This run uses the ASAP7 PDK with modified .lib files. The gates' delay, capacitance and power values were changed, so the results differ from those of the original ASAP7. The other PDK files (.lef, .gds, wire RC) are unchanged.

[src/rtl/i2c_config_seq.sv]
// I2C register-programming sequencer: walks a table ROM and issues one 3-byte write per entry with NACK retry.
// Build option HPD_REINIT_EN: reprogram the whole table on a rising edge of interrupt.
module i2c_config_seq #(
  parameter logic [7:0]  DEVICE_ADDR = 8'h7A,
  parameter int unsigned TABLE_DEPTH = 25,
  parameter int unsigned INDEX_WIDTH = 8,
  parameter int unsigned MAX_RETRIES = 3,
  parameter int unsigned BOOT_DELAY  = 16
) (
  input  logic                   clock_25,
  input  logic                   reset,
  input  logic                   interrupt,
  output logic [INDEX_WIDTH-1:0] table_index,
  input  logic [15:0]            table_data,
  output logic                   i2c_start,
  output logic [23:0]            i2c_data,
  input  logic                   i2c_stop,
  input  logic                   i2c_ack,
  output logic                   busy,
  output logic                   config_done,
  output logic                   config_error,
  output logic [INDEX_WIDTH-1:0] error_index
);

  localparam int unsigned BOOT_W = $clog2(BOOT_DELAY + 1) + 1;
  localparam logic [BOOT_W-1:0]      BOOT_LAST   = BOOT_W'(BOOT_DELAY);
  localparam logic [INDEX_WIDTH-1:0] LAST_INDEX  = INDEX_WIDTH'(TABLE_DEPTH - 1);
  localparam logic [3:0]             RETRY_LIMIT = 4'(MAX_RETRIES);

  typedef enum logic [2:0] {
    ST_BOOT, ST_FETCH, ST_ISSUE, ST_WAIT, ST_RELEASE, ST_NEXT, ST_DONE, ST_ERROR
  } state_t;

  state_t                 state, state_d;
  logic [BOOT_W-1:0]      boot_cnt, boot_cnt_d;
  logic [INDEX_WIDTH-1:0] index_d, error_index_d;
  logic [3:0]             retries, retries_d;
  logic                   ack_q, ack_d;
  logic                   start_d;
  logic [23:0]            data_d;
  logic                   reinit_c;
  logic                   terminal_c;

  assign terminal_c = (state == ST_DONE) || (state == ST_ERROR);

`ifdef HPD_REINIT_EN
  logic interrupt_q;
  logic pending, pending_d;
  logic irq_edge_c;

  assign irq_edge_c = interrupt & ~interrupt_q;
  assign reinit_c   = terminal_c & (irq_edge_c | pending);

  // An edge during an active run is remembered and served once the run ends.
  always_comb begin
    pending_d = pending;
    if (terminal_c)      pending_d = 1'b0;
    else if (irq_edge_c) pending_d = 1'b1;
  end

  always_ff @(posedge clock_25) begin
    if (reset) begin
      interrupt_q <= 1'b0;
      pending     <= 1'b0;
    end else begin
      interrupt_q <= interrupt;
      pending     <= pending_d;
    end
  end
`else
  logic unused_interrupt;
  assign unused_interrupt = interrupt;
  assign reinit_c         = 1'b0;
`endif

  // Next-state and next-output logic; every output is registered below.
  always_comb begin
    state_d       = state;
    boot_cnt_d    = boot_cnt;
    index_d       = table_index;
    retries_d     = retries;
    ack_d         = ack_q;
    start_d       = i2c_start;
    data_d        = i2c_data;
    error_index_d = error_index;
    case (state)
      ST_BOOT: begin
        if (boot_cnt == BOOT_LAST) begin
          state_d   = ST_FETCH;
          index_d   = '0;
          retries_d = '0;
        end else begin
          boot_cnt_d = boot_cnt + BOOT_W'(1);
        end
      end
      ST_FETCH: state_d = ST_ISSUE;
      ST_ISSUE: begin
        data_d  = {DEVICE_ADDR, table_data};
        start_d = 1'b1;
        state_d = ST_WAIT;
      end
      ST_WAIT: begin
        if (i2c_stop) begin
          ack_d   = i2c_ack;
          start_d = 1'b0;
          state_d = ST_RELEASE;
        end
      end
      ST_RELEASE: begin
        if (!i2c_stop) begin
          if (!ack_q) begin
            state_d = ST_NEXT;
          end else if (retries < RETRY_LIMIT) begin
            retries_d = retries + 4'd1;
            state_d   = ST_ISSUE;
          end else begin
            error_index_d = table_index;
            state_d       = ST_ERROR;
          end
        end
      end
      ST_NEXT: begin
        if (table_index == LAST_INDEX) begin
          state_d = ST_DONE;
        end else begin
          index_d   = table_index + INDEX_WIDTH'(1);
          retries_d = '0;
          state_d   = ST_FETCH;
        end
      end
      default: begin
        if (reinit_c) begin
          index_d   = '0;
          retries_d = '0;
          state_d   = ST_FETCH;
        end
      end
    endcase
  end

  always_ff @(posedge clock_25) begin
    if (reset) begin
      state        <= ST_BOOT;
      boot_cnt     <= '0;
      table_index  <= '0;
      retries      <= '0;
      ack_q        <= 1'b0;
      i2c_start    <= 1'b0;
      i2c_data     <= '0;
      busy         <= 1'b0;
      config_done  <= 1'b0;
      config_error <= 1'b0;
      error_index  <= '0;
    end else begin
      state        <= state_d;
      boot_cnt     <= boot_cnt_d;
      table_index  <= index_d;
      retries      <= retries_d;
      ack_q        <= ack_d;
      i2c_start    <= start_d;
      i2c_data     <= data_d;
      busy         <= (state_d != ST_BOOT) && (state_d != ST_DONE) && (state_d != ST_ERROR);
      config_done  <= (state_d == ST_DONE);
      config_error <= (state_d == ST_ERROR);
      error_index  <= error_index_d;
    end
  end

endmodule
[config.mk]
export PLATFORM = asap7
export DESIGN_NAME = i2c_config_seq
export DESIGN_NICKNAME = d
export VERILOG_FILES = /design/src/rtl/i2c_config_seq.sv
export SDC_FILE = /design/constraint.sdc
export NUM_CORES = 1
export LEC_CHECK = 0
export ABC_CLOCK_PERIOD_IN_PS = 380
export BUFFER_PORTS_ARGS = -buffer_cell BUFx2_ASAP7_75t_R
export CORE_MARGIN = 1
export CORE_UTILIZATION = 40
export CORNER = TC
export CTS_CLUSTER_SIZE = 25
export DETAILED_ROUTE_END_ITERATION = 10
export HOLD_SLACK_MARGIN = 3.0
export SYNTH_ARGS = -nofsm -noshare
export SYNTH_HDL_FRONTEND = slang
export SYNTH_SLANG_ARGS = --single-unit
export TC_NLDM_LIB_FILES = /design/modified/asap7sc7p5t_AO_RVT_TT_nldm_211120.lib /design/modified/asap7sc7p5t_INVBUF_RVT_TT_nldm_220122.lib /design/modified/asap7sc7p5t_OA_RVT_TT_nldm_211120.lib /design/modified/asap7sc7p5t_SIMPLE_RVT_TT_nldm_211120.lib /design/modified/asap7sc7p5t_SEQ_RVT_TT_nldm_220123.lib
[constraint.sdc]
# times in ps, capacitances in fF
create_clock -name clock_25 -period 380 [get_ports clock_25]
set_clock_uncertainty 5 [all_clocks]
set_input_delay 38 -clock clock_25 [delete_from_list [all_inputs] [get_ports clock_25]]
set_output_delay 38 -clock clock_25 [all_outputs]
set_load 2 [all_outputs]
[asap7_excerpts/config.mk]
# Some lines of asap7/config.mk
# The design's config.mk overrides what is set with ?=.
export DONT_USE_CELLS          = *x1p*_ASAP7* *xp*_ASAP7*
export DONT_USE_CELLS          += SDF* ICG*
export MIN_ROUTING_LAYER       ?= M2
export MIN_CLK_ROUTING_LAYER   ?= M4
export MAX_ROUTING_LAYER       ?= M7
[asap7_excerpts/tech.lef]
# Some lines of asap7/lef/asap7_tech_1x_201209.lef
LAYER M2
  TYPE ROUTING ;
  DIRECTION HORIZONTAL ;
  WIDTH 0.018 ;
  PITCH 0.045 0.036 ;
END M2
LAYER M3
  TYPE ROUTING ;
  DIRECTION VERTICAL ;
  PITCH 0.036 ;
  WIDTH 0.018 ;
END M3
LAYER M4
  TYPE ROUTING ;
  DIRECTION HORIZONTAL ;
  PITCH 0.048 ;
  WIDTH 0.024 ;
END M4
LAYER M5
  TYPE ROUTING ;
  DIRECTION VERTICAL ;
  PITCH 0.048 ;
  WIDTH 0.024 ;
END M5
LAYER M6
  TYPE ROUTING ;
  DIRECTION HORIZONTAL ;
  PITCH 0.064 ;
  WIDTH 0.032 ;
END M6
LAYER M7
  TYPE ROUTING ;
  DIRECTION VERTICAL ;
  PITCH 0.064 ;
  WIDTH 0.032 ;
  TYPE ROUTING ;
  DIRECTION VERTICAL ;
END M7
# Some lines of asap7/lef/asap7sc7p5t_28_R_1x_220121a.lef
SITE asap7sc7p5t
  CLASS CORE ;
  SIZE 0.054 BY 0.270 ;
END asap7sc7p5t
[asap7_excerpts/setRC.tcl]
# Some lines of asap7/setRC.tcl
# kohm/um and fF/um, for estimates until the routed wires are extracted.
set_layer_rc -layer M2 -resistance 4.62311E-02 -capacitance 1.84542E-01
set_layer_rc -layer M3 -resistance 3.63251E-02 -capacitance 1.53955E-01
set_layer_rc -layer M4 -resistance 2.03083E-02 -capacitance 1.89434E-01
set_layer_rc -layer M5 -resistance 1.93005E-02 -capacitance 1.71593E-01
set_layer_rc -layer M6 -resistance 1.18619E-02 -capacitance 1.76146E-01
set_layer_rc -layer M7 -resistance 1.25311E-02 -capacitance 1.47030E-01
set_wire_rc -signal -resistance 3.23151E-02 -capacitance 1.73323E-01
set_wire_rc -clock -resistance 5.13971E-02 -capacitance 1.44549E-01
[asap7_excerpts/modified/cells.lib]
/* modified .lib: these are not the original PDK's values */
/* Excerpt of the modified library that the flow read. Cells: for some kinds of gate, the type with
   the most instances after synthesis of run 1. Some cells of the worst setup path after layout of
   run 1 are included. Some of that path's arcs have their delay table, with only the index points
   near the path's slews and loads. The other tables are samples, cut to their first index points.
   All files have the units and conditions of the first. Other cells, attributes and tables are
   omitted. */
/* /design/modified/asap7sc7p5t_AO_RVT_TT_nldm_211120.lib (modified) */
library (asap7sc7p5t_AO_RVT_TT_nldm_211120) {
  delay_model : table_lookup;
  capacitive_load_unit (1,ff);
  leakage_power_unit : "1pW";
  time_unit : "1ps";
  voltage_unit : "1V";
  nom_voltage : 0.7;
  lu_table_template (delay_template_7x7_x1) {
    variable_1 : input_net_transition;
    variable_2 : total_output_net_capacitance;
  }
  cell (AO21x1_ASAP7_75t_R) {
    area : 0.08748;
    leakage_power () {
      value : 134.68;
    }
    pin (Y) {
      direction : output;
      function : "(A1 * A2) + (B)";
      timing () {
        related_pin : "A1";
        timing_sense : positive_unate;
        timing_type : combinational;
        cell_rise (delay_template_7x7_x1) {
          index_1 ("5, 10");
          index_2 ("0.72, 1.44, 2.88");
          values ( \
            "15.8188, 18.9236, 24.5654", \
            "16.8699, 19.9732, 25.6098" \
          );
        }
      }
    }
    pin (A1) {
      direction : input;
      capacitance : 0.533784;
      rise_capacitance : 0.533784;
      fall_capacitance : 0.52558;
    }
    pin (A2) {
      direction : input;
      capacitance : 0.547219;
      rise_capacitance : 0.547219;
      fall_capacitance : 0.546826;
    }
    pin (B) {
      direction : input;
      capacitance : 0.547908;
      rise_capacitance : 0.54193;
      fall_capacitance : 0.547908;
    }
  }
}
/* /design/modified/asap7sc7p5t_INVBUF_RVT_TT_nldm_220122.lib (modified) */
library (asap7sc7p5t_INVBUF_RVT_TT_nldm_211120) {
  lu_table_template (delay_template_7x7_x1) {
    variable_1 : input_net_transition;
    variable_2 : total_output_net_capacitance;
  }
  power_lut_template (power_template_7x7_x1) {
    variable_1 : input_transition_time;
    variable_2 : total_output_net_capacitance;
  }
  cell (BUFx2_ASAP7_75t_R) {
    area : 0.0729;
    leakage_power () {
      value : 177.354;
    }
    pin (Y) {
      direction : output;
      function : "A";
      timing () {
        related_pin : "A";
        timing_sense : positive_unate;
        timing_type : combinational;
        cell_rise (delay_template_7x7_x1) {
          index_1 ("5, 10, 20");
          index_2 ("1.44, 2.88, 5.76");
          values ( \
            "15.0824, 18.0353, 23.3565", \
            "16.6656, 19.5565, 24.9752", \
            "19.5428, 22.4532, 27.7509" \
          );
        }
      }
      internal_power () {
        related_pin : "A";
        rise_power (power_template_7x7_x1) {
          index_1 ("5, 10");
          index_2 ("1.44, 2.88, 5.76");
          values ( \
            "0.112965, 0.118368, 0.123246", \
            "0.110596, 0.11555, 0.121074" \
          );
        }
      }
    }
    pin (A) {
      direction : input;
      capacitance : 0.45948;
      rise_capacitance : 0.45948;
      fall_capacitance : 0.459438;
    }
  }
  cell (INVx1_ASAP7_75t_R) {
    area : 0.04374;
    leakage_power () {
      value : 62.4137;
    }
    pin (Y) {
      direction : output;
      function : "!A";
      timing () {
        related_pin : "A";
        timing_sense : negative_unate;
        timing_type : combinational;
        cell_fall (delay_template_7x7_x1) {
          index_1 ("80, 160, 320");
          index_2 ("2.88, 5.76");
          values ( \
            "36.8482, 52.3282", \
            "49.2457, 70.7384", \
            "65.0295, 94.7144" \
          );
        }
      }
    }
    pin (A) {
      direction : input;
      capacitance : 0.508341;
      rise_capacitance : 0.508341;
      fall_capacitance : 0.508111;
    }
  }
}
/* /design/modified/asap7sc7p5t_OA_RVT_TT_nldm_211120.lib (modified) */
library (asap7sc7p5t_OA_RVT_TT_nldm_211120) {
  lu_table_template (delay_template_7x7_x1) {
    variable_1 : input_net_transition;
    variable_2 : total_output_net_capacitance;
  }
  power_lut_template (power_template_7x7_x1) {
    variable_1 : input_transition_time;
    variable_2 : total_output_net_capacitance;
  }
  cell (OA211x2_ASAP7_75t_R) {
    area : 0.11664;
    leakage_power () {
      value : 139.432;
    }
    pin (Y) {
      direction : output;
      function : "(A1 * B * C) + (A2 * B * C)";
      timing () {
        related_pin : "A2";
        timing_sense : positive_unate;
        timing_type : combinational;
        cell_rise (delay_template_7x7_x1) {
          index_1 ("20, 40, 80");
          index_2 ("1.44, 2.88");
          values ( \
            "39.8875, 45.4321", \
            "47.3589, 52.8292", \
            "57.6866, 63.3373" \
          );
        }
      }
      internal_power () {
        related_pin : "C";
        when : "(!A1 * A2 * B)";
        rise_power (power_template_7x7_x1) {
          index_1 ("5, 10, 20");
          index_2 ("1.44, 2.88, 5.76");
          values ( \
            "0.153259, 0.158293, 0.164725", \
            "0.151654, 0.156801, 0.163675", \
            "0.15051, 0.155263, 0.161724" \
          );
        }
      }
    }
    pin (A1) {
      direction : input;
      capacitance : 0.380712;
      rise_capacitance : 0.376836;
      fall_capacitance : 0.380712;
    }
    pin (A2) {
      direction : input;
      capacitance : 0.403188;
      rise_capacitance : 0.402988;
      fall_capacitance : 0.403188;
    }
    pin (B) {
      direction : input;
      capacitance : 0.307173;
      rise_capacitance : 0.307173;
      fall_capacitance : 0.302288;
    }
    pin (C) {
      direction : input;
      capacitance : 0.315474;
      rise_capacitance : 0.315474;
      fall_capacitance : 0.308768;
    }
  }
}
/* /design/modified/asap7sc7p5t_SIMPLE_RVT_TT_nldm_211120.lib (modified) */
library (asap7sc7p5t_SIMPLE_RVT_TT_nldm_211120) {
  lu_table_template (delay_template_7x7_x1) {
    variable_1 : input_net_transition;
    variable_2 : total_output_net_capacitance;
  }
  cell (AND3x1_ASAP7_75t_R) {
    area : 0.08748;
    leakage_power () {
      value : 99.7524;
    }
    pin (Y) {
      direction : output;
      function : "(A * B * C)";
      timing () {
        related_pin : "A";
        timing_sense : positive_unate;
        timing_type : combinational;
        cell_rise (delay_template_7x7_x1) {
          index_1 ("5, 10, 20");
          index_2 ("0.72, 1.44");
          values ( \
            "19.0558, 22.3465", \
            "20.1831, 23.515", \
            "22.6766, 25.9127" \
          );
        }
      }
    }
    pin (A) {
      direction : input;
      capacitance : 0.477702;
      rise_capacitance : 0.477173;
      fall_capacitance : 0.477702;
    }
    pin (B) {
      direction : input;
      capacitance : 0.447942;
      rise_capacitance : 0.447942;
      fall_capacitance : 0.438292;
    }
    pin (C) {
      direction : input;
      capacitance : 0.447355;
      rise_capacitance : 0.447355;
      fall_capacitance : 0.436814;
    }
  }
  cell (NAND2x1_ASAP7_75t_R) {
    area : 0.08748;
    leakage_power () {
      value : 88.4984;
    }
    pin (Y) {
      direction : output;
      function : "(!A) + (!B)";
      timing () {
        related_pin : "A";
        timing_sense : negative_unate;
        timing_type : combinational;
        cell_rise (delay_template_7x7_x1) {
          index_1 ("40, 80, 160");
          index_2 ("2.88, 5.76, 11.52");
          values ( \
            "24.7518, 33.6656, 51.0484", \
            "33.8431, 44.9271, 62.8527", \
            "46.6381, 61.976, 85.3337" \
          );
        }
      }
    }
    pin (A) {
      direction : input;
      capacitance : 0.762441;
      rise_capacitance : 0.762441;
      fall_capacitance : 0.734558;
    }
    pin (B) {
      direction : input;
      capacitance : 0.762555;
      rise_capacitance : 0.761409;
      fall_capacitance : 0.762555;
    }
  }
  cell (NOR2x1_ASAP7_75t_R) {
    area : 0.08748;
    leakage_power () {
      value : 62.3677;
    }
    pin (Y) {
      direction : output;
      function : "(!A * !B)";
      timing () {
        related_pin : "A";
        timing_sense : negative_unate;
        timing_type : combinational;
        cell_rise (delay_template_7x7_x1) {
          index_1 ("5, 10, 20");
          index_2 ("0.72, 1.44, 2.88");
          values ( \
            "12.7247, 16.5714, 24.1493", \
            "14.7862, 18.6633, 26.2806", \
            "18.0593, 22.3734, 30.0317" \
          );
        }
      }
    }
    pin (A) {
      direction : input;
      capacitance : 0.730993;
      rise_capacitance : 0.703532;
      fall_capacitance : 0.730993;
    }
    pin (B) {
      direction : input;
      capacitance : 0.742541;
      rise_capacitance : 0.742541;
      fall_capacitance : 0.740738;
    }
  }
  cell (OR3x1_ASAP7_75t_R) {
    area : 0.08748;
    leakage_power () {
      value : 71.1263;
    }
    pin (Y) {
      direction : output;
      function : "(A) + (B) + (C)";
    }
    pin (A) {
      direction : input;
      capacitance : 0.467292;
      rise_capacitance : 0.467292;
      fall_capacitance : 0.465635;
    }
    pin (B) {
      direction : input;
      capacitance : 0.436919;
      rise_capacitance : 0.427977;
      fall_capacitance : 0.436919;
    }
    pin (C) {
      direction : input;
      capacitance : 0.437145;
      rise_capacitance : 0.427369;
      fall_capacitance : 0.437145;
    }
  }
  cell (OR4x1_ASAP7_75t_R) {
    area : 0.10206;
    pin (Y) {
      direction : output;
      function : "(A) + (B) + (C) + (D)";
      timing () {
        related_pin : "D";
        timing_sense : positive_unate;
        timing_type : combinational;
        cell_rise (delay_template_7x7_x1) {
          index_1 ("20, 40, 80, 160");
          index_2 ("5.76, 11.52, 23.04");
          values ( \
            "29.9165, 46.814, 80.4572", \
            "33.5079, 50.4115, 84.0758", \
            "38.3145, 55.2711, 88.9524", \
            "44.6522, 61.764, 95.3298" \
          );
        }
      }
    }
    pin (A) {
      direction : input;
      capacitance : 0.470978;
      rise_capacitance : 0.470978;
      fall_capacitance : 0.468073;
    }
    pin (B) {
      direction : input;
      capacitance : 0.435965;
      rise_capacitance : 0.427448;
      fall_capacitance : 0.435965;
    }
    pin (C) {
      direction : input;
      capacitance : 0.432744;
      rise_capacitance : 0.424253;
      fall_capacitance : 0.432744;
    }
    pin (D) {
      direction : input;
      capacitance : 0.448113;
      rise_capacitance : 0.438286;
      fall_capacitance : 0.448113;
    }
  }
  cell (TIELOx1_ASAP7_75t_R) {
    area : 0.04374;
    leakage_power () {
      value : 1.55625;
    }
    pin (L) {
      direction : output;
      function : "0";
    }
  }
  cell (XNOR2x2_ASAP7_75t_R) {
    area : 0.16038;
    leakage_power () {
      value : 170.307;
    }
    pin (Y) {
      direction : output;
      function : "(A * B) + (!A * !B)";
      timing () {
        related_pin : "A";
        timing_sense : positive_unate;
        timing_type : combinational;
        when : "B";
        cell_rise (delay_template_7x7_x1) {
          index_1 ("5, 10");
          index_2 ("1.44, 2.88");
          values ( \
            "31.0583, 36.2998", \
            "32.6959, 37.9367" \
          );
        }
      }
    }
    pin (A) {
      direction : input;
      capacitance : 0.885116;
      rise_capacitance : 0.881238;
      fall_capacitance : 0.885116;
    }
    pin (B) {
      direction : input;
      capacitance : 0.855717;
      rise_capacitance : 0.855717;
      fall_capacitance : 0.760551;
    }
  }
}
/* /design/modified/asap7sc7p5t_SEQ_RVT_TT_nldm_220123.lib (modified) */
library (asap7sc7p5t_SEQ_RVT_TT_nldm_220123) {
  lu_table_template (delay_template_7x7) {
    variable_1 : input_net_transition;
    variable_2 : total_output_net_capacitance;
  }
  power_lut_template (passive_power_template_7x1) {
    variable_1 : input_transition_time;
  }
  cell (DFFHQNx1_ASAP7_75t_R) {
    area : 0.2916;
    leakage_power () {
      value : 199.871;
    }
    pin (QN) {
      direction : output;
      function : "IQN";
      timing () {
        related_pin : "CLK";
        timing_sense : non_unate;
        timing_type : rising_edge;
        cell_rise (delay_template_7x7) {
          index_1 ("20, 40, 80");
          index_2 ("5.76, 11.52");
          values ( \
            "108.411, 141.263", \
            "115.923, 148.794", \
            "126.261, 159.124" \
          );
        }
      }
    }
    pin (CLK) {
      direction : input;
      capacitance : 0.469989;
      rise_capacitance : 0.469722;
      fall_capacitance : 0.469989;
      internal_power () {
        when : "(!D * !QN)";
        fall_power (passive_power_template_7x1) {
          index_1 ("5, 10, 20");
          values ( \
            "0.545145, 0.541885, 0.536281" \
          );
        }
      }
    }
    pin (D) {
      direction : input;
      capacitance : 0.553234;
      rise_capacitance : 0.553234;
      fall_capacitance : 0.550149;
    }
    ff (IQN,IQNN) {
      clocked_on : "CLK";
      next_state : "!D";
    }
  }
}
The following results are with the modified .lib, not the original.
Yosys cells after proc, flatten, opt, wreduce, memory -nomap -nowiden

Index checks and enable logic that the tools add are counted.
W data, S select, Z words.

Eq/ne operators: 17
Reductions and logical operators: 13
Bitwise logic cells: 3
Add/sub/neg operators: 3
Muxes and demuxes: 18
Order comparisons: 1

Operators with widths:

| cell                  | number |
|---|---|
| $mux W4               | 5 |
| $mux W3               | 6 |
| $pmux W3 S6           | 1 |
| $mux W8               | 2 |
| $pmux W8 S2           | 1 |
| $eq A3 B3 Y1 const B  | 4 |
| $ne A2 B2 Y1 const B  | 6 |
| $pmux W4 S3           | 1 |
| $add A8 B1 Y8 const B | 1 |
| $eq A8 B5 Y1 const B  | 1 |
| $add A6 B1 Y6 const B | 1 |
| $eq A3 B2 Y1 const B  | 2 |
| $eq A6 B5 Y1 const B  | 1 |
| $ne A3 B3 Y1 const B  | 2 |
| $reduce_and A2 Y1     | 3 |
| $reduce_and A6 Y1     | 1 |
| $reduce_bool A3 Y1    | 2 |
| $add A4 B1 Y4 const B | 1 |
| $lt A4 B2 Y1 const B  | 1 |
| $reduce_and A4 Y1     | 1 |
| $reduce_bool A2 Y1    | 2 |
| $eq A3 B1 Y1 const B  | 1 |
| $logic_not A3 Y1      | 1 |
| $not A1 Y1            | 3 |
| 4 further kinds       | 5 |

Logic and storage cells: 66
Output and inout port bits: 44
Bits in registers: 51

Depth between registers and ports, before layout

Gate-level depths: netlist of run 1.

Depth in word-level cells: 8
Depth in mapped cells: 8
Gate-level depth less buffers: 5

Worst setup path before layout of run 1

OpenSTA, ideal clock, no wires.

Kind: register -> register
Start: register table_index[1]
End: register table_index[5]
Slack: 81.4 ps
Stages on the path, launching flop included: 7
Arrival time: 287.1 ps
Cell sequence: DFFHQNx1 > AND4x1 > AND5x2 > AOI211x1 > AO21x1 > OA211x2 > BUFx6f

Longest elaborated chain between the ends: 3
Elaborated cells on any way between the ends: 6
Those cells by class: add/sub: 1; eq/ne: 2; mux: 2; reduce/logical: 1

Ends and longest elaborated chain:

| item                                             | line     | text |
|---|---|---|
| start, declared                                  | 13       | `output logic [INDEX_WIDTH-1:0] table_index,` |
| start signal, assigned                           | 157      | `table_index <= index_d;` |
| $add A8 B1 Y8 or $eq A8 B5 Y1 (tied branches)    | 126, 123 |  |
| $mux W8 or $ne A2 B2 Y1 (tied branches)          | -        |  |
| $pmux W8 S2 or $reduce_and A3 Y1 (tied branches) | -        |  |

Several ways; a longest one is shown, not always the timed one. The select of a mux whose other input is x is not followed.
A chain may end at the register's enable or synchronous reset.

Final worst setup path of run 1

Start: register state[2]
End: register error_index[1]

Longest elaborated chain between the ends: 2

Ends and longest elaborated chain:

| item                        | line | text |
|---|---|---|
| start, declared             | 34   | `state_t state, state_d;` |
| start signal, assigned      | 155  | `state <= state_d;` |
| $eq A3 B3 Y1                | 86   | `case (state)` |
| $reduce_and A4 Y1 (no line) | -    |  |
| end signal, assigned        | 165  | `error_index <= error_index_d;` |
| end, declared               | 22   | `output logic [INDEX_WIDTH-1:0] error_index` |

No other way between the ends.

The excerpt's cells in the synthesized netlist of run 1

Cells by type:

| cell                          | number | area of all instances (um2) |
|---|---|---|
| DFFHQNx1                      | 51     | 14.872 |
| BUFx2                         | 49     | 3.572 |
| INVx1                         | 49     | 2.143 |
| NAND2x1                       | 35     | 3.062 |
| OA211x2                       | 32     | 3.732 |
| AND3x1                        | 14     | 1.225 |
| NOR2x1                        | 9      | 0.787 |
| OR3x1                         | 8      | 0.700 |
| AO21x1                        | 5      | 0.437 |
| OR4x1                         | 3      | 0.306 |
| XNOR2x2                       | 1      | 0.160 |
| TIELOx1                       | 1      | 0.044 |
| types not in the excerpt (20) | 58     | 7.596 |
| all cells                     | 315    | 38.637 |

Slew, load and delay along the final worst setup path of run 1

With extracted wires. A load is pins plus wire; the timer also models wire resistance, so a delay can differ from the table's value at that load.

Kind: register -> register
Clock arrival at the launching flip-flop: 48.6 ps

Arcs:

| cell     | pins    | transitions | input wire delay (ps) | input transition (ps) | load (fF) | cell delay (ps) | output arrival (ps) |
|---|---|---|---|---|---|---|---|
| DFFHQNx1 | CLK->QN | rise->rise  | 0.0                   | 39.4                  | 6.43      | 119.0           | 167.7 |
| INVx1    | A->Y    | rise->fall  | 0.9                   | 95.1                  | 4.79      | 49.8            | 218.3 |
| NAND2x1  | A->Y    | fall->rise  | 0.8                   | 63.0                  | 7.22      | 44.3            | 263.5 |
| OR4x1    | D->Y    | rise->rise  | 0.5                   | 60.8                  | 9.10      | 43.6            | 307.5 |
| OA211x2  | A2->Y   | rise->rise  | 4.6                   | 67.7                  | 0.62      | 51.3            | 363.4 |

Arrival time: 363.5 ps
Data required time: 407.9 ps
Slack: 44.4 ps

The following results are with the modified .lib, not the original.
==> results.rst, run 1 <==
.. list-table::
   :header-rows: 1

   * - Metric
     - Value
   * - Status
     - finished clean
   * - Cells on Worst Hold Path
     - 2
   * - Rel. slew slack
     - about two thirds
   * - Number of max-cap violations
     - 0
   * - Standby leakage power
     - approximately 43 nW
   * - Routing usage on M2
     - between 10% and 20%
   * - Maximum number of pins on one net before global-route repair
     - 40
   * - Post-synth top area share
     - between 30% and 40%
   * - Fmax achieved
     - 2980 MHz
   * - Slew at the pin closest to its max-slew limit
     - approximately 100 ps
   * - Number of standard cells after synthesis
     - about 320
   * - Number of max-slew violations in the final report
     - 0
   * - Setup repair after global routing missed its margin
     - false
   * - Net count, final
     - around 370
   * - Kind of start point of the critical path
     - flip-flop
   * - Clock Path Buffers
     - 2
   * - Number of standard-cell rows in the floorplan
     - 36
   * - Vias
     - around 2600
   * - Via density
     - between 6 and 7
   * - HPWL after detailed placement
     - just over 500 um
   * - Worst Path Buf+Inv
     - 1
   * - Total gr overflow
     - 0
   * - Number of clock sinks
     - a little over 50
   * - DIE AREA
     - between 100 and 150 um^2
   * - Ys flop type
     - DFFHQNx1
   * - Total of buffers placed on input and output ports
     - 60
   * - Clock Latency Late Sink
     - between 40 and 50 ps
   * - GR Layer Usage M4
     - roughly 2.6%
   * - Clock tree root buffer cell
     - BUFx2
   * - Kind of critical path
     - reg2reg
   * - Routed wire length per instance
     - around 1.6 um
   * - First-pass GRT wire length
     - ~1100 um
   * - Stages on worst setup path
     - 4
   * - Die X-Extent
     - around 12 um
   * - Minimum hold slack
     - 11.0 ps
   * - M3 routing resource usage after global routing
     - approximately 11%
   * - Leading cell types by total area after synthesis
     - DFFHQNx1, OA211x2, BUFx2
   * - Endpoint type of the worst setup path
     - flip-flop
   * - Clock buffers created by TritonCTS
     - 5
   * - Post-CTS setup repair buffer count
     - 0
   * - Number of register bits inferred by synthesis
     - between 50 and 60
   * - I/O pin count
     - 65
   * - Clock edge transition at the registers on the reported setup and hold paths
     - roughly 39 ps
   * - Placer Congestion
     - 0.539
   * - Syn avg cell area
     - between 0.1 and 0.15 um^2
   * - Die height
     - 11.8 um
   * - Count of H-tree levels built during CTS
     - 2
   * - Time the final worst path needs with I/O delays and setup
     - ~340 ps
   * - Arr. time, crit path
     - about 360 ps
   * - Worst EP required
     - about 400 ps
   * - Starting density of the core
     - 40.7%
   * - Share of flip-flops with an asynchronous set or reset after synthesis
     - 0%
   * - Critical-path cell with the highest stage delay
     - DFFHQNx1
   * - Largest vdd supply drop
     - between 1500 and 2000 uV
   * - Power density over cell area
     - 5290 mW/mm^2
   * - Layer carrying the most global-route usage
     - M2
   * - Number of remaining DRC errors
     - 0
   * - Diode count
     - 0
   * - Number of setup violations in the final report
     - 0
   * - Commonest cells after routing, fill and taps aside
     - BUFx2, DFFHQNx1, INVx1, NAND2x1, OA211x2
   * - Critical-path cell list
     - INVx1, NAND2x1, OR4x1, OA211x2
   * - Sequential share of the synthesized area
     - roughly two fifths
   * - Setup Total Neg Slack
     - 0 ps
   * - Post-route total power
     - between 0.0002 and 0.00025 W
   * - Yosys warns
     - 1
   * - Kind of cell adding the most delay to the critical path
     - flip-flops
   * - Leading cell type in the layout, fill and taps excluded
     - BUFx2
   * - Detailed Route WL
     - about 680 um
   * - Share of post-route cells with drive strength above 1
     - around two fifths
   * - Post-synth cell types
     - 32
   * - Number of design-rule violations left by the first detailed-router iteration
     - 90
   * - Remaining antenna violation count after routing
     - 0
   * - Mapped cell area
     - roughly 39 um^2
   * - Resize count post-CTS
     - 0
   * - Ratio of final minimum period to clock period
     - 88.3%
   * - Core area
     - roughly 95 um^2
   * - Post-synth top area cell
     - DFFHQNx1
   * - Final-report hold violation count
     - 0
   * - Global-route usage over all layers
     - approximately 5.9%
   * - Number of global-route vias before repair
     - between 2000 and 3000
   * - Number of iterations in the first detailed-routing pass
     - 4
   * - Critical path's largest stage delay
     - about 120 ps
   * - Synthesis-to-layout area growth
     - 10.9%
   * - Cell depth of the worst flop-to-flop path
     - 4
   * - Max Fanout on Critical Path
     - 12
   * - Clock tree from TritonCTS
     - built
   * - Hold WC Path Type
     - in2reg
## metal layers
layer | part of all wire (%) | wire (um)
M2 | 41 | 277
M3 | 44 | 300
M4 | 10 | 68
M5 | 4.4 | 30
M6 | 0 | 0
M7 | 0 | 0
## final timing paths
kind / startpoint / end / slack, ps
worst max register to register: state[2] / error_index[1] / 44
worst min register to register: i2c_data[17] / i2c_data[17] / 61
worst min-delay path: table_data[15] / i2c_data[15] / 11
worst max-delay path: state[2] / error_index[1] / 44
## kinds of logic after synthesis
family                    synth area share, %
buffers and inverters                    15.8
and+or+nand+nor                          23.4
AOI/OAI and AO/OA                        21.4
DFF                                      38.5
xor gates and xnor gates                0.830
other                                   0.113
## per-stage QoR
stage | util, % | cell area (um^2) | instances | setup slack [ps]
after detailed placement | 44.3 | 42.1 | 406 | 51.4
after global routing | 45.1 | 42.9 | 416 | 30.1
final | 45.1 | 42.9 | 416 | 44.4
after CTS | 45.0 | 42.8 | 415 | 47.4
after floorplan | - | 38.7 | 317 | 81.4
after global placement | 44.3 | 42.1 | 406 | 50.4
## registers in the layout (all words and copies together) (netlist names), 3 cells and up
name / flops
state: 3
retries: 4
boot_cnt: 6
error_index: 8
i2c_data: 17
table_index: 8
## power by group
part / switching (W) / total, W / internal, W
logic: 0.00000707 / 0.0000123 / 0.00000518
clock network: 0.0000482 / 0.0000612 / 0.0000130
registers: 0.00000138 / 0.000153 / 0.000152
total: 0.0000567 / 0.000227 / 0.000170
## worst register-to-register path: stages (launching register included)
cell and delay (ps):
DFFHQNx1 119, INVx1 51, NAND2x1 45, OR4x1 44, OA211x2 56
## synthesized netlist by cell type, types with 2 or more instances
| master | count |
|---|---|
| AND3x1 | 14 |
| OR5x1 | 4 |
| OR2x2 | 6 |
| NOR2x1 | 9 |
| OAI21x1 | 5 |
| AOI211x1 | 2 |
| AO31x2 | 4 |
| OR3x1 | 8 |
| BUFx2 | 49 |
| BUFx6f | 2 |
| OR4x1 | 3 |
| AO211x2 | 3 |
| DFFHQNx1 | 51 |
| INVx1 | 49 |
| OA21x2 | 3 |
| AOI21x1 | 4 |
| AND4x1 | 5 |
| AO22x1 | 2 |
| AO21x1 | 5 |
| OA211x2 | 32 |
| AND2x2 | 10 |
| NAND2x1 | 35 |
## timing repair
action	4_1_cts	5_1_grt
hold endpoints to repair	4	1
setup endpoints to repair	0	0
hold buffers	2	1
## layout make-up
cell class	instances	area (um^2)
Fill cell	501	52.1
Multi-Input combinational cell	162	17.6
Sequential cell	51	14.9
Timing Repair Buffer	72	5.44
Inverter	49	2.14
Tap cell	72	2.10
Clock buffer	6	0.467
Tie cell	3	0.131
Clock inverter	1	0.0875
Power figures use the tool's default switching activity.
==> inputs of run 2 (changes only) <==
--- a/config.mk
+++ b/config.mk
@@ -5,7 +5,7 @@
 export SDC_FILE = /design/constraint.sdc
 export NUM_CORES = 1
 export LEC_CHECK = 0
-export ABC_CLOCK_PERIOD_IN_PS = 380
+export ABC_CLOCK_PERIOD_IN_PS = 430
 export BUFFER_PORTS_ARGS = -buffer_cell BUFx2_ASAP7_75t_R
 export CORE_MARGIN = 1
 export CORE_UTILIZATION = 40
==> constraint.sdc (replaced) <==
# times in ps, capacitances in fF
create_clock -name clock_25 -period 430 [get_ports clock_25]
set_clock_uncertainty 5 [all_clocks]
set_input_delay 43 -clock clock_25 [delete_from_list [all_inputs] [get_ports clock_25]]
set_output_delay 43 -clock clock_25 [all_outputs]
set_load 2 [all_outputs]
The following results are with the modified .lib, not the original.
==> run 2 against run 1 <==
  * Worst setup slack better by 51 ps
  * Register-to-register slack gained 51 ps
  * Clock power shrank 12%
  * Fmax increased by 0.38%
  * Via count rose by 0.58%
  * Critical path depth grew 1
  * Global-route usage barely moved
  * Total power down 12%
  * Sequential share of layout area increased by 0.48 points
  * Critical path type unchanged
  * Largest cell class unchanged
==> results.rst, run 2 (synthesis gave the netlist of run 1 again) <==
.. list-table::
   :header-rows: 1

   * - Metric
     - Value
   * - Clock edge transition at the registers on the reported setup and hold paths
     - about 40 ps
   * - Final-report hold violation count
     - 0
   * - Total gr overflow
     - 0
   * - Hold WC Path Type
     - in2reg
   * - Number of clock sinks
     - between 50 and 60
   * - Power density over cell area
     - around 4700 mW/mm^2
   * - Flip-flop count of the largest register after layout
     - 17
   * - Status
     - finished clean
   * - Number of setup violations in the final report
     - 0
   * - Fmax achieved
     - approximately 3000 MHz
   * - Number of standard-cell rows in the floorplan
     - 36
   * - Maximum number of pins on one net before global-route repair
     - 40
   * - Final design utilization
     - about 45%
   * - Rel. slew slack
     - 66.3%
   * - Resize count post-CTS
     - 0
   * - Max Fanout on Critical Path
     - 11
   * - Clock tree root buffer cell
     - BUFx2
   * - Number of iterations in the first detailed-routing pass
     - 4
   * - Leading cell type in the layout, fill and taps excluded
     - BUFx2
   * - Critical-path cell list
     - NAND2x1, OR5x1, AOI211x1, AO31x2, OA211x2
   * - Number of global-route vias before repair
     - around 2400
   * - Critical-path cell with the highest stage delay
     - DFFHQNx1
   * - Kind of start point of the critical path
     - flip-flop
   * - Commonest cells after routing, fill and taps aside
     - BUFx2, DFFHQNx1, INVx1, NAND2x1, OA211x2
   * - Starting density of the core
     - between 40% and 50%
   * - Number of remaining DRC errors
     - 0
   * - Combined area of the multi-input logic cells
     - 17.6 um^2
   * - DIE AREA
     - around 140 um^2
   * - Worst EP required
     - between 400 and 500 ps
   * - Die X-Extent
     - approximately 12 um
   * - Clock tree from TritonCTS
     - built
   * - Diode count
     - 0
   * - Number of max-cap violations
     - 0
   * - Most flop-heavy register
     - i2c_data
   * - Number of max-slew violations in the final report
     - 0
   * - Via density
     - between 6 and 7
   * - Die height
     - around 12 um
   * - Placer Congestion
     - 0.538
   * - Placement Cell Area
     - a little over 40 um^2
   * - Slew at the pin closest to its max-slew limit
     - about 110 ps
   * - Core area
     - between 90 and 100 um^2
   * - Minimum hold slack
     - 14.0 ps
   * - HPWL after detailed placement
     - 494 um
   * - Detailed Route WL
     - around 680 um
   * - Number of design-rule violations left by the first detailed-router iteration
     - 35
   * - Share of post-route cells with drive strength above 1
     - around 40%
   * - Clock Path Buffers
     - 2
   * - Vias
     - 2588
   * - I/O pin count
     - 65
   * - Sequential cell area
     - approximately 15 um^2
   * - Remaining antenna violation count after routing
     - 0
   * - Kind of critical path
     - reg2reg
   * - Arr. time, crit path
     - 363 ps
   * - Setup Total Neg Slack
     - 0 ps
   * - First-pass GRT wire length
     - 1100 um
   * - Global-route usage over all layers
     - under 10%
   * - Fill cell total of the finished layout
     - about 530
   * - Synthesis-to-layout area growth
     - 9.43%
   * - Time the final worst path needs with I/O delays and setup
     - about 330 ps
   * - Endpoint type of the worst setup path
     - flip-flop
   * - Routed wire length per instance
     - 1.66 um
   * - Largest registers
     - i2c_data x17, error_index x8, table_index x8
   * - Total of buffers placed on input and output ports
     - 60
   * - Largest vdd supply drop
     - ~1400 uV
   * - Post-route cell area
     - about 42 um^2
   * - Standby leakage power
     - a little over 40 nW
   * - Clock Latency Late Sink
     - between 40 and 50 ps
   * - Ratio of final minimum period to clock period
     - between 70% and 80%
   * - Setup repair after global routing missed its margin
     - false
   * - Net count, final
     - ~360
   * - Clock buffers created by TritonCTS
     - 5
   * - Count of H-tree levels built during CTS
     - 2
   * - Critical path's largest stage delay
     - approximately 120 ps
[run 2: layout make-up]
| class | instances | share of cell area (%) |
|---|---|---|
| clock buffer | 5 | 0.862 |
| tap | 72 | 4.97 |
| tie | 3 | 0.310 |
| multi-input combinational | 162 | 41.7 |
| clock inverter | 2 | 0.448 |
| timing repair buffer | 66 | 11.5 |
| inverter | 49 | 5.07 |
| sequential | 51 | 35.2 |
[run 2: critical path: cells and delay by family, from the launching register on]
kind,cells,cell delay [ps]
flip-flops,1,124
AO/OA/AOI/OAI,3,120
AND/OR/NAND/NOR,2,66
[run 2: where the power goes]
| group | switching (W) | internal, W |
|---|---|---|
| Combinational | 0.00000555 | 0.00000426 |
| Sequential | 0.00000192 | 0.000134 |
| Clock | 0.0000440 | 0.0000101 |
[run 2: what timing repair did]
| item | CTS | global route |
|---|---|---|
| hold endpoints to repair | 4 | 0 |
| hold buffers | 3 | 0 |
| setup buffers | 0 | 0 |
[run 2: final timing paths]
path                                     start              to  slack (ps)  depth (start not counted)
worst max register to register        state[1]  table_index[2]          96                          5
worst max-delay path                  state[1]  table_index[2]          96                          5
worst min-delay path            table_data[14]    i2c_data[14]          14                          2
worst min register to register    i2c_data[17]    i2c_data[17]          60                          1
[run 2: layer usage]
layer	part of all wire, %	global-route usage, %	routed length (um)
M2	40	13.5	274
M3	46	11.5	312
M4	11	2.65	73
M5	3.2	1.81	22
M6	0	0	0
M7	0	0	0
[run 2: through the flow]
| stage | setup WS [ps] | cells | total power (W) |
|---|---|---|---|
| 4_1_cts | 94.5 | 410 | 0.000202 |
| 3_5_place_dp | 96.9 | 400 | 0.000152 |
| 3_3_place_gp | 97.9 | 400 | 0.000152 |
| 6_report | 95.7 | 410 | 0.000200 |
| 2_1_floorplan | 131 | 317 | 0.000149 |
| 5_1_grt | 85.3 | 410 | 0.000206 |
==> inputs of run 3 (changes only) <==
--- a/config.mk
+++ b/config.mk
@@ -5,7 +5,8 @@
 export SDC_FILE = /design/constraint.sdc
 export NUM_CORES = 1
 export LEC_CHECK = 0
-export ABC_CLOCK_PERIOD_IN_PS = 430
+export ABC_AREA = 1
+export ABC_CLOCK_PERIOD_IN_PS = 330
 export BUFFER_PORTS_ARGS = -buffer_cell BUFx2_ASAP7_75t_R
 export CORE_MARGIN = 1
 export CORE_UTILIZATION = 40
==> constraint.sdc (replaced) <==
# times in ps, capacitances in fF
create_clock -name clock_25 -period 330 [get_ports clock_25]
set_clock_uncertainty 5 [all_clocks]
set_input_delay 33 -clock clock_25 [delete_from_list [all_inputs] [get_ports clock_25]]
set_output_delay 33 -clock clock_25 [all_outputs]
set_load 2 [all_outputs]
The following results are with the modified .lib, not the original.
==> run 3 against run 2 <==
  * Synthesized cell count up 2.9%
  * Die area up 0.34%
  * Hold slack got worse by 4.3 ps
  * Fmax grew 14%
  * Final area is 7.3% higher
  * Synthesized area up 0.41%
  * First-iteration DRC count grew 49%
  * Sequential cell count unchanged
  * Utilization rose by 3.3 points
  * Register-to-register slack got worse by 59 ps
  * Combinational power increased by 28%
  * Highest routed layer unchanged
==> results.rst, run 3 <==
.. list-table::
   :header-rows: 1

   * - Metric
     - Value
   * - Most common library cells after synthesis
     - INVx1, DFFHQNx1, NAND2x1
   * - Number of design-rule violations left by the first detailed-router iteration
     - 52
   * - Cells after DPL
     - 448
   * - Number of setup violations in the final report
     - 0
   * - Critical-path cell with the highest stage delay
     - DFFHQNx1
   * - Diode count
     - 0
   * - HPWL after detailed placement
     - just under 500 um
   * - DR WL M3
     - around 290 um
   * - Power density over cell area
     - 5750 mW/mm^2
   * - Number of standard-cell rows in the floorplan
     - 36
   * - Rel. slew slack
     - 75.5%
   * - NetSw
     - approximately 0.000066 W
   * - Via density
     - 5.70
   * - Clock buffers created by TritonCTS
     - 5
   * - Number of register bits inferred by synthesis
     - 51
   * - Total gr overflow
     - 0
   * - Worst setup slack before clock tree synthesis
     - roughly 43 ps
   * - Post-route total power
     - 0.000261 W
   * - Global-route usage over all layers
     - 5.90%
   * - Share of post-route cells with drive strength above 1
     - a little under two fifths
   * - Setup Total Neg Slack
     - 0 ps
   * - Maximum number of pins on one net before global-route repair
     - 20
   * - Combined area of the multi-input logic cells
     - around 19 um^2
   * - Time the final worst path needs with I/O delays and setup
     - 293 ps
   * - Remaining antenna violation count after routing
     - 0
   * - Yosys warns
     - 1
   * - Leading cell types by total area after synthesis
     - DFFHQNx1, NAND2x1, OA21x2
   * - Net count, final
     - ~400
   * - Internal portion of total power
     - slightly below 0.0002 W
   * - M2 WL
     - around 260 um
   * - Die height
     - 11.8 um
   * - Worst Path Buf+Inv
     - 1
   * - Number of hold-repair buffers added at the cts stage
     - 1
   * - Clock tree from TritonCTS
     - built
   * - Final-report hold violation count
     - 0
   * - Kind of cell adding the most delay to the critical path
     - flip-flops
   * - Kind of start point of the critical path
     - flip-flop
   * - Most frequent cell after synthesis
     - INVx1
   * - Standby leakage power
     - ~45 nW
   * - Flop2flop setup slack
     - approximately 37 ps
   * - Commonest cells after routing, fill and taps aside
     - BUFx2, INVx1, DFFHQNx1, NAND2x1, OA21x2
   * - First-pass GRT wire length
     - approximately 1100 um
   * - Flip-flop count of the largest register after layout
     - 17
   * - Clock tree root buffer cell
     - BUFx2
   * - Endpoint type of the worst setup path
     - flip-flop
   * - Reg-to-reg startpoint
     - table_index[1]
   * - Ratio of final minimum period to clock period
     - 88.9%
   * - Sequential cell area
     - 14.9 um^2
   * - Synthesis-to-layout area growth
     - 17.0%
   * - Max Fanout on Critical Path
     - 6
   * - Total of buffers placed on input and output ports
     - 60
   * - Final WS setup
     - approximately 37 ps
   * - Termination of the worst setup path
     - table_index[2]
   * - Number of max-slew violations in the final report
     - 0
   * - Switching share of total power
     - between 20 and 30%
   * - Share of flip-flops with an asynchronous set or reset after synthesis
     - 0%
   * - Number of max-cap violations
     - 0
   * - Clock edge transition at the registers on the reported setup and hold paths
     - around 42 ps
   * - Post-synth top area cell
     - DFFHQNx1
   * - Number of remaining DRC errors
     - 0
   * - I/O pin count
     - 65
   * - Largest vdd supply drop
     - approximately 1600 uV
   * - Arr. time, crit path
     - approximately 320 ps
   * - Ys flop type
     - DFFHQNx1
   * - Critical Path Start
     - table_index[1]
   * - Count of H-tree levels built during CTS
     - 2
   * - Number of clock sinks
     - 51
   * - DIE AREA
     - between 100 and 150 um^2
   * - Proportion of power drawn by combinational gates
     - between 4 and 5%
   * - Detailed Route WL
     - roughly 640 um
   * - Resize count post-CTS
     - 0
   * - Clock Path Buffers
     - 2
   * - Number of global-route vias before repair
     - between 2000 and 3000
   * - Mapped cell area
     - 38.8 um^2
   * - Post-synth cell types
     - 27
   * - Largest registers
     - i2c_data x17, error_index x8, table_index x8
   * - Starting density of the core
     - about two fifths
   * - Fill cell total of the finished layout
     - between 500 and 600
   * - Sequential share of the synthesized area
     - between 30% and 40%
   * - Worst r2r dst
     - table_index[2]
   * - Part of the power in registers
     - between 60% and 70%
   * - Worst EP required
     - 355 ps
   * - Hold WC Path Type
     - in2reg
   * - Number of iterations in the first detailed-routing pass
     - 2
   * - Fmax achieved
     - approximately 3400 MHz
   * - Die X-Extent
     - between 10 and 15 um
   * - Minimum hold slack
     - between 9 and 10 ps
   * - Routed wire length per instance
     - about 1.4 um
   * - Number of standard cells after synthesis
     - 324
   * - Critical-path cell list
     - NOR2x1, XOR2x2, INVx1, OR3x1, AOI21x1
   * - Most flop-heavy register
     - i2c_data
   * - Cell depth of the worst flop-to-flop path
     - 5
   * - Portion of total power attributed to the clock network
     - around 28%
   * - Placer Congestion
     - ~0.53
   * - Kind of critical path
     - reg2reg
   * - Stages on worst setup path
     - 5
   * - Leading cell type in the layout, fill and taps excluded
     - BUFx2
   * - Clock Latency Late Sink
     - between 50 and 60 ps
   * - Vias
     - about 2600
   * - Syn avg cell area
     - 0.120 um^2
   * - Critical path's largest stage delay
     - 111 ps
   * - Setup repair after global routing missed its margin
     - false
   * - Post-synth top area share
     - between 30% and 40%
   * - Status
     - finished clean
   * - Slew at the pin closest to its max-slew limit
     - about 78 ps
   * - M4 wirelength from detailed routing
     - about 51 um
   * - Post-CTS setup repair buffer count
     - 0
   * - Core area
     - around 95 um^2
   * - Number of standard cells in the final layout excluding fillers
     - 458
run 3: changes by cell type after synthesis, moves of 11 or more:
| cell | before | now |
|---|---|---|
| BUFx2 | 49 | 16 |
| OA21x2 | 3 | 34 |
| OA211x2 | 32 | 2 |
| AOI21x1 | 4 | 21 |
| INVx1 | 49 | 66 |
| OR3x1 | 8 | 22 |
| NAND3x1 | 1 | 14 |
| AND3x1 | 14 | 3 |
run 3: power groups by stage:
stage                       logic, W  clock network (W)  registers, W
final                      0.0000126          0.0000742      0.000174
after global routing       0.0000135          0.0000810      0.000174
after CTS                  0.0000126          0.0000760      0.000174
after detailed placement   0.0000125                  0      0.000182
after global placement     0.0000124                  0      0.000182
after floorplan           0.00000907                  0      0.000182
run 3: logic make-up (layout without fill, tap and decap cells):
family	after synthesis	after routing	synth area share (%)
buffers and inverters	95	155	13.1
XOR/XNOR	5	5	2.07
flip-flops	51	51	38.3
other	1	3	0.113
AO/OA/AOI/OAI	71	71	19.1
AND/OR/NAND/NOR	101	101	27.3
run 3: worst min path at each step:
| stage | from | end | slack, ps | cells past startpoint |
|---|---|---|---|---|
| floorplan | reset | state[1] | 49 | 2 |
| global placement | i2c_ack | ack_q | 69 | 2 |
| detailed placement | i2c_ack | ack_q | 70 | 2 |
| CTS | i2c_ack | ack_q | 4 | 2 |
| global route | table_data[14] | i2c_data[14] | 5 | 3 |
| finish | i2c_stop | state[0] | 10 | 6 |
run 3: area by class of cell:
class                           instances  area share, %
Clock inverter                          2          0.385
Inverter                               76           7.77
Tie cell                                3          0.289
Clock buffer                            6           1.03
Tap cell                               72           4.63
Multi-Input combinational cell        177           41.4
Timing Repair Buffer                   71           11.7
Sequential cell                        51           32.8
run 3: metal layers:
| layer | vias up | global-route usage [%] | share of wire [%] |
|---|---|---|---|
| M1 | 1112 | - | - |
| M2 | 1351 | 12.3 | 41 |
| M3 | 104 | 11.3 | 45 |
| M4 | 44 | 2.79 | 8.0 |
| M5 | 0 | 2.74 | 6.4 |
| M6 | 0 | 0 | 0 |
| M7 | - | 0 | 0 |
run 3: metrics by stage:
step / area (um^2) / utilization [%]
2_1_floorplan: 38.9 / -
6_report: 45.4 / 47.8
3_3_place_gp: 44.6 / 46.9
3_5_place_dp: 44.6 / 46.9
5_1_grt: 45.4 / 47.8
4_1_cts: 45.3 / 47.7
run 3: worst reg2reg max path: cells and delay by family (launching register included):
| family | cells | stage delay (ps) |
|---|---|---|
| flip-flops | 1 | 111 |
| AO/OA/AOI/OAI | 1 | 11 |
| XOR/XNOR | 1 | 62 |
| buffers and inverters | 1 | 9 |
| AND/OR/NAND/NOR | 2 | 76 |
